**config.mk**
```make
export PLATFORM = asap7
export DESIGN_NAME = sw_debounce
export DESIGN_NICKNAME = d
export VERILOG_FILES = /design/src/rtl/sw_debounce_pkg.sv /design/src/rtl/sw_sync.sv /design/src/rtl/sw_debounce.sv
export SDC_FILE = /design/constraint.sdc
export NUM_CORES = 1
export LEC_CHECK = 0
export ABC_AREA = 1
export ABC_CLOCK_PERIOD_IN_PS = 190
export BUFFER_PORTS_ARGS = -buffer_cell BUFx3_ASAP7_75t_R
export CORE_UTILIZATION = 52
export CORNER = BC
export CTS_CLUSTER_DIAMETER = 5
export DETAILED_ROUTE_END_ITERATION = 12
export PLACE_DENSITY = 0.75
export SYNTH_ARGS = -nofsm -noshare
export SYNTH_HDL_FRONTEND = slang
export SYNTH_SLANG_ARGS = --single-unit
```
**constraint.sdc**
```tcl
# times in ps, capacitances in fF
create_clock -name i_clk -period 190 [get_ports i_clk]
set_input_delay 28.5 -clock i_clk [delete_from_list [all_inputs] [get_ports i_clk]]
set_output_delay 28.5 -clock i_clk [all_outputs]
set_load 3 [all_outputs]
```
**src/rtl/sw_debounce_pkg.sv**
```systemverilog
// Shared definitions for the switch debouncer:
// FSM state encoding and the default settle length.
package sw_debounce_pkg;

   typedef logic state_t;

   localparam state_t ST_STABLE   = 1'b0;
   localparam state_t ST_SETTLING = 1'b1;

   localparam int DEFAULT_DEBOUNCE_CYCLES = 50000;

endpackage

```
**src/rtl/sw_sync.sv**
```systemverilog
// NSYNC-deep flop chain that brings a raw asynchronous
// level into the i_clk domain; clears to 0 on reset.
module sw_sync #(
   parameter int NSYNC = 2
) (
   input  logic i_clk,
   input  logic i_reset,
   input  logic i_d,
   output logic o_q
);

   logic [NSYNC-1:0] sync_q;
   logic [NSYNC-1:0] sync_d;

   always_comb begin
      sync_d = {sync_q[NSYNC-2:0], i_d};
   end

   always_ff @(posedge i_clk) begin
      if (i_reset) begin
         sync_q <= '0;
      end else begin
         sync_q <= sync_d;
      end
   end

   assign o_q = sync_q[NSYNC-1];

endmodule

```
**src/rtl/sw_debounce.sv**
```systemverilog
// Switch debouncer: synchronizer, settle timer FSM,
// registered edge pulses and accepted-transition counter.
module sw_debounce
   import sw_debounce_pkg::*;
#(
   parameter int NSYNC           = 2,
   parameter int TIME_BITS       = 16,
   parameter int DEBOUNCE_CYCLES = DEFAULT_DEBOUNCE_CYCLES,
   parameter int NCOUNT          = 8
) (
   input  logic              i_clk,
   input  logic              i_reset,
   input  logic              i_sw,
   output logic              o_debounced,
   output logic              o_rise,
   output logic              o_fall,
   output logic              o_busy,
   output logic [NCOUNT-1:0] o_count
);

   localparam logic [TIME_BITS-1:0] TIMER_LOAD =
      TIME_BITS'(DEBOUNCE_CYCLES - 1);

   logic s_sw;

   state_t                state_q, state_d;
   logic [TIME_BITS-1:0]  timer_q, timer_d;
   logic                  deb_q, deb_d;
   logic                  rise_q, rise_d;
   logic                  fall_q, fall_d;
   logic                  busy_q, busy_d;
   logic [NCOUNT-1:0]     count_q, count_d;

   sw_sync #(
      .NSYNC (NSYNC)
   ) u_sync (
      .i_clk   (i_clk),
      .i_reset (i_reset),
      .i_d     (i_sw),
      .o_q     (s_sw)
   );

   always_comb begin
      state_d = state_q;
      timer_d = timer_q;
      deb_d   = deb_q;
      rise_d  = 1'b0;
      fall_d  = 1'b0;
      count_d = count_q;
      if (state_q == ST_STABLE) begin
         if (s_sw != deb_q) begin
            state_d = ST_SETTLING;
            timer_d = TIMER_LOAD;
         end
      end else begin
         // A re-match to the held level is a glitch: drop the candidate.
         if (s_sw == deb_q) begin
            state_d = ST_STABLE;
         end else if (timer_q != '0) begin
            timer_d = timer_q - 1'b1;
         end else begin
            state_d = ST_STABLE;
            deb_d   = s_sw;
            rise_d  = s_sw;
            fall_d  = ~s_sw;
            count_d = count_q + 1'b1;
         end
      end
      busy_d = (state_d == ST_SETTLING);
   end

   always_ff @(posedge i_clk) begin
      if (i_reset) begin
         state_q <= ST_STABLE;
         timer_q <= '0;
         deb_q   <= 1'b0;
         rise_q  <= 1'b0;
         fall_q  <= 1'b0;
         busy_q  <= 1'b0;
         count_q <= '0;
      end else begin
         state_q <= state_d;
         timer_q <= timer_d;
         deb_q   <= deb_d;
         rise_q  <= rise_d;
         fall_q  <= fall_d;
         busy_q  <= busy_d;
         count_q <= count_d;
      end
   end

   assign o_debounced = deb_q;
   assign o_rise      = rise_q;
   assign o_fall      = fall_q;
   assign o_busy      = busy_q;
   assign o_count     = count_q;

endmodule

```
# --- Word-level counts from Yosys, hierarchy flattened ---
# Cells that the tools add are included.
op_classes:
  add_sub_neg: 2
  mul: 0
  n_div: 0
  magnitude_cmp: 0
  eq_ne: 4
  shifts: 0
  n_mux: 8
  n_bitwise: 4
  reduce_logical: 5
ops:
  columns: ["cell", "count"]
  rows:
  - ["$mux 16", 4]
  - ["$reduce_bool 16->1", 1]
  - ["$sub 16x1->16 const B", 1]
  - ["$add 8x1->8 const B", 1]
  - ["$reduce_and 3->1", 2]
  - ["$mux 1", 4]
  - ["$not 1->1", 4]
  - ["$reduce_or 4->1", 1]
  - ["$ne 2x1->1 const B", 1]
  - ["$ne 2x2->1 const B", 1]
  - ["$reduce_bool 2->1", 1]
  - ["$eq 1x1->1", 1]
  - ["$ne 1x1->1", 1]
totals:
  regBits: 30
  latchBits: 0
  ram_bits: 0
  mem_bits_ro: 0
  output_inout_bits: 12
  word_cells: 30
  mem_count: 0

# --- Logic depth before layout (Yosys ltp) ---
# Gate-level depths: netlist (run 1).
depth:
  word_depth: 4
  mapped_depth: 8

# --- Modules after synthesis ---
# Synthesis (run 1) repeated with hierarchy kept, for this count alone.
unflattened:
  hier_cells: 240
  area_unflattened_um2: 28.591
modules_own_cells:
  columns: ["module", "n_inst", "cells_per_inst", "area_per_inst_um2"]
  rows:
  - ["sw_debounce", 1, 234, 27.615]
  - ["sw_sync", 1, 6, 0.977]

# --- Least setup slack after synthesis (run 1) ---
# Ideal clock, no wire load.
synth_path:
  path_kind: "reg-to-reg"
  from: "reg timer_q[0]"
  to: "reg deb_q (netlist: o_debounced)"
  setup_ps: 11.6
  arrival_time_ps: 188.0
  required_time_ps: 178.4
  path_slack_ps: -9.7
  stages_incl_launch_ff: 9
  path_buffers: 0
  path_cell_list: "DFFHQNx1 -> NAND2x2 -> NOR2x2 -> NAND2x2 -> NOR2x2 -> NAND2x2 -> INVx6 -> NAND2x1 -> AOI21x1"
synth_via:
  elab_chain_len: 3
synth_lines:
  columns: ["item", "line_no", "source"]
  rows:
  - ["start: declaration", "sw_debounce.sv:27", "logic [TIME_BITS-1:0] timer_q, timer_d;"]
  - ["start signal: assignment", "sw_debounce.sv:83", "timer_q <= timer_d;"]
  - ["$reduce_bool 16->1", "sw_debounce.sv:59", "end else if (timer_q != '0) begin"]
  - ["$not 1->1 (no line)", null, null]
  - ["$reduce_and 3->1 (no line)", null, null]
  - ["end signal: assignment", "sw_debounce.sv:76", "deb_q <= 1'b0;"]
  - ["end signal: assignment", "sw_debounce.sv:84", "deb_q <= deb_d;"]
  - ["end: declaration", "sw_debounce.sv:28", "logic deb_q, deb_d;"]
# Every way passes these cells.
# A chain may end at the register's enable or synchronous reset.

# --- Final worst setup path (run 1) ---
layout_path:
  from: "reg timer_q[4]"
  to: "reg count_q[5] (netlist: o_count[5])"
layout_via:
  elab_chain_len: 3
layout_lines:
  columns: ["item", "line_no", "source"]
  rows:
  - ["$reduce_bool 16->1", "sw_debounce.sv:59", null]
  - ["$not 1->1 (no line)", null, null]
  - ["$reduce_and 3->1 (no line)", null, null]
  - ["end signal: assignment", "sw_debounce.sv:88", "count_q <= count_d;"]
  - ["end: declaration", "sw_debounce.sv:32", "logic [NCOUNT-1:0] count_q, count_d;"]
# Every way passes these cells.

==> results.md, run 1 <==
* Status: finished clean
* IO buf count at 14
* Syn nets at 239
* Final ANT Viol Nets at 0
* Syn. warnings at 1
* Clock Latency Late Sink at 37 ps
* Mean Syn Cell Area at 0.120 um^2
* Synthesized flop and latch total at 30
* IO Pins at 15
* R2R setup slack at 12 ps
* Worst clock skew at 3.17 ps
* Worst VDD drop at 7.48 mV
* Clock sink total at 30
* Max Transition Viols Final at 0
* DR WL/cell at 1.25 um
* CTS Buffer Depth at 2
* RSZ-0062 raised after global routing: no
* Seq/Total Area, Yosys at 0.309
* Final min period at 178 ps
* CTS tree: done
* Hold Worst Slack at 10.4 ps
* Total GRT Usage at 0.0659
* Maxcap violations at 0
* TNS Setup at 0 ps
* First-pass GRT wire length at 743 um
* Share of post-route cells with drive strength above 1 at 0.292
* Overflow after GRT at 0
* Die Height at 9.38 um
* Final Cycle Share at 0.935
* Pre-CTS setup slack at 3.66 ps
* Area of the die at 87.9 um^2
* H-tree depth at 2
* Reg2reg path depth at 8
* Row cnt at 27
* RR Endpoint: o_count[5]
* Fmax at 5.63 GHz
* Area growth syn-to-layout at 21.0%
* Clock root buffer: BUFx2
* PD cells at 17900 nW/um^2
* Clock-pin slew on the worst setup and hold paths at 22 ps
* Final-report hold violation count at 0
* Synth Cell Area at 28.3 um^2
* Drc violations at 0
* Final Net Count at 283
* HP Class: input pin to flip-flop
* Setup violators final at 0
* Commonest non-fill, non-tap cells in the layout: NAND2x1, BUFx3, INVx1
* CP Capture Point: o_count[5]
* Worst-margin pin slew at 60.1 ps
* Final wirelength at 420 um
* Number of CTS-inserted buffers at 5
* Post-synthesis cell count at 236
* GP Congestion at 0.502
* HPWL after DPL at 331 um
* DR vias/cell at 5.37
* Netlist cell types at 26
* Starting Density at 0.529
* Static Leak at 23.9 nW
* Drt pass-1 iters at 3
* Core area at 53.5 um^2
* CP Capture Type: flip-flop
* CP max stage delay at 45 ps
* Worst-path fanout max at 6
* Via count at 1799
* Die width at 9.38 um
* Crit Path Class: flip-flop to flip-flop
* Slowest cell on crit path: DFFHQNx1
* Crit path DAT at 203 ps
* CP required at 215 ps
* Diode count at 0
* Largest net degree at the start of global routing at 18
* CP startpoint: timer_q[4]
* RR Startpoint: timer_q[4]
* Slew margin rel. at 0.812
* Crit-path cells: NAND2x1, NOR2x1, NAND2x2, NOR2x2, NAND2x2, BUFx3, NAND2x1, AOI21x1
* Critical Path Start Type: flip-flop
* Final WS setup at 12.3 ps
* DRT iter0 DRCs at 17
* Commonest non-fill, non-tap cell in the layout: NAND2x1
* Vias in the first global route at 1802
cells in the mapped netlist:
cell / number / area share
XNOR2x2: 1 / 0.0057
BUFx4f: 1 / 0.0041
XOR2x2: 12 / 0.068
BUFx3: 1 / 0.0031
OR2x2: 1 / 0.0031
NAND2x1: 62 / 0.19
OAI21x1: 13 / 0.054
INVx6: 1 / 0.0041
NOR3x2: 1 / 0.010
INVx2: 1 / 0.0021
BUFx2: 2 / 0.0052
AOI21x1: 25 / 0.10
OR3x1: 2 / 0.0062
NAND2x2: 3 / 0.015
NAND3x1: 1 / 0.0057
OA21x2: 1 / 0.0036
INVx1: 33 / 0.051
AND2x2: 7 / 0.022
NOR2x2: 3 / 0.015
NOR3x1: 2 / 0.011
AND3x1: 3 / 0.0093
NOR2x1: 27 / 0.083
DFFHQNx1: 30 / 0.31
XOR2x1: 1 / 0.0062
BUFx6f: 1 / 0.0052
INVx3: 1 / 0.0026
layout make-up:
type / count / area [um^2]
fill: 306 / 19.3
multi-input combinational: 165 / 17.4
sequential: 30 / 8.75
timing repair buffer: 41 / 3.63
inverter: 36 / 1.71
tap: 54 / 1.57
clock buffer: 8 / 1.15
timing repair inverter: 1 / 0.0583
stage by stage:
step / utilization / instances / power, mW / area (um^2)
floorplan: - / 236 / 0.361 / 28.3
global placement: 0.605 / 319 / 0.379 / 32.4
detailed placement: 0.605 / 319 / 0.379 / 32.4
CTS: 0.630 / 329 / 0.615 / 33.7
global route: 0.639 / 335 / 0.627 / 34.2
finish: 0.639 / 335 / 0.613 / 34.2
metal layers:
metal / vias to the layer above / routed length [um] / GRT usage
M7: - / 0 / 0
M6: 0 / 0 / 0
M5: 0 / 11 / 0.0186
M4: 14 / 18 / 0.0239
M3: 34 / 206 / 0.132
M2: 951 / 184 / 0.145
M1: 800 / - / -
worst max-delay path: cells and delay by family (launching register included):
kind	cells	cell delay, ps
simple gates	6	91
flops	1	45
buf+inv	1	20
compound gates	1	8
report_power, final:
group          internal (mW)  switching [mW]  leakage, nW  total, mW
Clock                  0.153          0.0883        0.989      0.241
Combinational         0.0530          0.0714         18.0      0.124
Sequential             0.243         0.00442         4.93      0.247
Total                  0.449           0.164         23.9      0.613
worst min path at each step:
stage	cells after the start	slack [ps]	endpoint	start
2_1_floorplan	1	31	u_sync.sync_q[0]	i_sw
5_1_grt	2	10	o_count[3]	i_reset
6_report	2	10	o_count[2]	i_reset
3_3_place_gp	1	33	u_sync.sync_q[1]	u_sync.sync_q[0]
4_1_cts	2	10	o_count[2]	i_reset
3_5_place_dp	1	33	u_sync.sync_q[1]	u_sync.sync_q[0]
state kept, by name (all words and copies together), names as in the netlist:
name	cells
o_rise	1
o_busy	1
u_sync.sync_q	2
timer_q	16
o_count	8
o_fall	1
o_debounced	1
timing repair:
action                                  CTS  global route
endpoints found under the hold margin     1             0
endpoints found under the setup margin    2            14
resized for setup                         0             2
gates cloned                              0             1
pin swaps                                 0             2
hold buffers                              1             0
setup buffers                             1             5
cells by family after synthesis:
family	count (synthesis)	synth area share
compound gates	39	0.160
xor+xnor	14	0.0799
buf+inv	41	0.0773
flops	30	0.309
simple gates	112	0.374
No activity file was read; power rests on OpenSTA's default activity.
==> run 2: changes to the inputs <==
MAX_ROUTING_LAYER = M5   (was default)
==> results.md, run 2 (same netlist as run 1, synthesis figures left out) <==
* Diode count at 0
* DR WL/cell at 1.26 um
* Worst clock skew at 2.72 ps
* RSZ-0062 raised after global routing: yes
* Sw Pwr at 0.160 mW
* Routed length on M4 at 22 um
* Critical Path Start Type: flip-flop
* Largest net degree at the start of global routing at 18
* PD cells at 16100 nW/um^2
* Crit path DAT at 208 ps
* R2R setup slack at 7 ps
* Status: finished clean
* Final min period at 183 ps
* Starting Density at 0.529
* Commonest non-fill, non-tap cells in the layout: NAND2x1, BUFx3, INVx1
* IO buf count at 14
* Fmax at 5.47 GHz
* Static Leak at 23.8 nW
* Drt pass-1 iters at 3
* Via count at 1819
* CTS tree: done
* IO Pins at 15
* CP required at 215 ps
* Final wirelength at 424 um
* Share of post-route cells with drive strength above 1 at 0.297
* Finished Cell Area at 34.1 um^2
* GR Util M4 at 0.0197
* Core area at 53.5 um^2
* GR Layer Usage M2 at 0.145
* Vias in the first global route at 1819
* Setup violators final at 0
* Commonest non-fill, non-tap cell in the layout: NAND2x1
* Seq. cell area at 8.75 um^2
* Slew margin rel. at 0.817
* Worst VDD drop at 5.48 mV
* Number of CTS-inserted buffers at 5
* CTS Buffer Depth at 2
* Multi-input logic area at 17.4 um^2
* Largest register FFs at 16
* Busiest grt layer: M2
* Clock Latency Late Sink at 37 ps
* Final ANT Viol Nets at 0
* HPWL after DPL at 330 um
* Die Height at 9.38 um
* Clk pwr share at 0.317
* Final Cycle Share at 0.962
* Placed cell area at 32.4 um^2
* Row cnt at 27
* Worst-margin pin slew at 58.6 ps
* Area of the die at 87.9 um^2
* Crit Path Class: flip-flop to flip-flop
* Clock-pin slew on the worst setup and hold paths at 22 ps
* Clock root buffer: BUFx2
* H-tree depth at 2
* Die width at 9.38 um
* WL M3 at 210 um
* GP Congestion at 0.550
* Area growth syn-to-layout at 20.4%
* Final Net Count at 285
* Fill cells at 314
* Worst-path fanout max at 7
* M2 WL at 179 um
* Total GRT Usage at 0.0851
* Pre-CTS setup slack at 3.23 ps
* Drc violations at 0
* Final-report hold violation count at 0
* GR Util M3 at 0.130
* DR vias/cell at 5.40
* Overflow after GRT at 0
* Clock sink total at 30
* Total design power at 0.549 mW
* First-pass GRT wire length at 730 um
* CP Capture Type: flip-flop
* DRT iter0 DRCs at 27
* Largest Register: timer_q
* Sw Ratio at 0.292
* Int Pwr at 0.388 mW
* Max Transition Viols Final at 0
* HP Class: input pin to flip-flop
* Final WS setup at 7.19 ps
* Sequential power share at 0.451
* Maxcap violations at 0
* Logic gate share of total power at 0.232
-- run 2: changes by cell type in the layout (fill, tap and decap cells not counted) --
cell and change:
BUFx2 +1, BUFx24 -1, INVx2 -1, BUFx3 +3
-- run 2: cell type report --
type	count	area share
multi-input combinational	165	0.510
sequential	30	0.257
clock buffer	8	0.0231
tap	54	0.0462
timing repair buffer	44	0.114
inverter	36	0.0501
-- run 2: worst max-delay path, cell delays in order (launching register included) --
cell and delay, ps:
DFFHQNx1 42, NAND2x1 18, NOR2x1 16, NAND2x1 17, NOR2x2 16, NAND2x2 21, BUFx3 22, NAND2x1 9
AOI21x1 9
-- run 2: path summary, 6_finish.rpt --
path	end	start	cells after the start
worst min-delay path	o_count[2]	i_reset	2
worst max-delay path	o_debounced	timer_q[10]	8
worst max register to register	o_debounced	timer_q[10]	8
worst min register to register	u_sync.sync_q[1]	u_sync.sync_q[0]	1
-- run 2: repair_timing --
| item | CTS | global route |
|---|---|---|
| resized for setup | 0 | 1 |
| pin swaps | 0 | 2 |
| setup buffers | 1 | 8 |
| endpoints found under the hold margin | 1 | 0 |
| endpoints found under the setup margin | 1 | 14 |
| hold buffers | 1 | 0 |
-- run 2: routing by layer --
layer,part of all wire,vias to the layer above
M1,-,804
M2,0.42,946
M3,0.50,51
M5,0.028,0
M7,0,-
M4,0.052,18
M6,0,0
-- run 2: stage by stage --
stage	hold slack, ps	util	instances	TNS [ps]
after global routing	10.3	0.636	337	-2.70
after floorplan	30.7	-	236	-53.8
final	10.0	0.636	337	0
after detailed placement	33.4	0.605	319	0
after global placement	33.0	0.605	319	0
after CTS	10.7	0.623	329	0
-- run 2: power by group through the flow --
stage               combinational, mW  sequential [mW]  clock [mW]
floorplan                       0.103            0.257           0
global placement                0.122            0.257           0
detailed placement              0.122            0.257           0
CTS                             0.124            0.247       0.175
global route                    0.133            0.248       0.183
finish                          0.127            0.247       0.174
==> run 3: changes to the inputs <==
CTS_BUF_LIST = BUFx8_ASAP7_75t_R   (was default)
==> results.md, run 3 (same netlist as run 1, synthesis figures left out) <==
* RR Startpoint: timer_q[0]
* CP Capture Type: flip-flop
* Fmax at 5.48 GHz
* Total GRT Usage at 0.0860
* DR vias/cell at 5.47
* Crit Path Class: flip-flop to flip-flop
* DRT iter0 DRCs at 18
* Core area at 53.5 um^2
* Largest net degree at the start of global routing at 18
* Setup violators final at 0
* First-pass GRT wire length at 734 um
* Die width at 9.38 um
* Worst-path fanout max at 7
* Largest Register: timer_q
* Commonest non-fill, non-tap cells in the layout: NAND2x1, BUFx3, INVx1
* Commonest non-fill, non-tap cell in the layout: NAND2x1
* IO buf count at 14
* GP Congestion at 0.550
* Worst clock skew at 1.82 ps
* Final min period at 183 ps
* IO Pins at 15
* Die Height at 9.38 um
* Largest register FFs at 16
* Placed Cells at 319
* Total design power at 0.607 mW
* Final Net Count at 281
* Area growth syn-to-layout at 20.5%
* Final-report hold violation count at 0
* Clock sink total at 30
* CTS hold repair buffers at 0
* Final Cycle Share at 0.961
* Row cnt at 27
* Worst-margin pin slew at 58.0 ps
* Worst VDD drop at 5.17 mV
* Cell with the most instances on the worst path: NAND2x2
* GR Util M4 at 0.0253
* Slew margin rel. at 0.819
* Share of post-route cells with drive strength above 1 at 0.283
* CP startpoint: timer_q[0]
* Static Leak at 23.9 nW
* Via count at 1823
* Max Transition Viols Final at 0
* GR Layer Usage M2 at 0.145
* Clock-pin slew on the worst setup and hold paths at 11 ps
* Crit path DAT at 206 ps
* CTS tree: done
* Status: finished clean
* Starting Density at 0.529
* Critical Path Start Type: flip-flop
* Final ANT Viol Nets at 0
* Final wirelength at 427 um
* Drc violations at 0
* GR Util M3 at 0.132
* PD cells at 17800 nW/um^2
* Busiest grt layer: M2
* Crit-path cells: NAND2x2, NOR2x2, NAND2x2, NOR2x2, NAND2x2, BUFx3, NAND2x1, AOI21x1
* Slowest cell on crit path: DFFHQNx1
* Diode count at 0
* Area of the die at 87.9 um^2
* Clock Latency Late Sink at 36 ps
* Number of CTS-inserted buffers at 5
* Maxcap violations at 0
* Clock root buffer: BUFx8
* Overflow after GRT at 0
* Placed cell area at 32.4 um^2
* HP Class: input pin to flip-flop
* CP max stage delay at 46 ps
* HPWL after DPL at 330 um
* CTS Buffer Depth at 2
* H-tree depth at 2
* Drt pass-1 iters at 3
* Vias in the first global route at 1810
* DR WL/cell at 1.28 um
* CP required at 214 ps
* HP Start: i_sw
* Finished Cell Area at 34.1 um^2
* Non-Filler Instances at 333
==> run 3: cell types whose count changed in the layout (fill, tap and decap cells not counted), sizes merged <==
cell,change
BUF,-6
INV,+2
==> run 3: worst max-delay path, delay by kind of cell, from the launching register on <==
family,cells,cell delay (ps)
AOI/OAI and AO/OA,1,9
buffers and inverters,1,21
DFF,1,46
and+or+nand+nor,6,91
==> run 3: final timing paths <==
| path | end | slack [ps] | depth (start not counted) |
|---|---|---|---|
| setup / recovery | o_debounced | 7 | 8 |
| hold / removal | u_sync.sync_q[0] | 4 | 2 |
| setup reg to reg | o_debounced | 7 | 8 |
| hold reg to reg | u_sync.sync_q[1] | 32 | 1 |
==> run 3: routing by layer <==
layer / wire length (um) / vias up
M7: 0 / -
M6: 0 / 0
M5: 12 / 0
M4: 18 / 18
M3: 215 / 38
M2: 180 / 972
M1: - / 795
==> run 3: cell type report <==
cell class	count	area (um^2)
clock buffers	6	1.05
clock inverters	2	0.102
fillers	317	19.4
inverters	36	1.71
multi-input cells	165	17.4
flip-flops and latches	30	8.75
well taps	54	1.57
repair buffers	40	3.56
==> run 3: repair_timing <==
| item | in CTS | in global routing |
|---|---|---|
| setup endpoints to repair | 0 | 11 |
| setup buffers | 0 | 6 |
| resized for setup | 0 | 1 |
==> run 3: through the flow <==
stage	setup WS [ps]	hold WS [ps]	setup TNS (ps)	utilization
floorplan	-7.00	30.7	-53.8	-
global route	-1.33	3.57	-1.87	0.637
global placement	4.82	33.0	0	0.605
CTS	1.52	4.16	0	0.627
finish	7.44	4.34	0	0.637
detailed placement	3.23	33.4	0	0.605
==> run 3: power by group <==
part | switching (mW) | total (mW) | internal [mW]
clock network | 0.0891 | 0.234 | 0.145
registers | 0.00450 | 0.250 | 0.246
logic | 0.0710 | 0.123 | 0.0523
total | 0.165 | 0.607 | 0.443
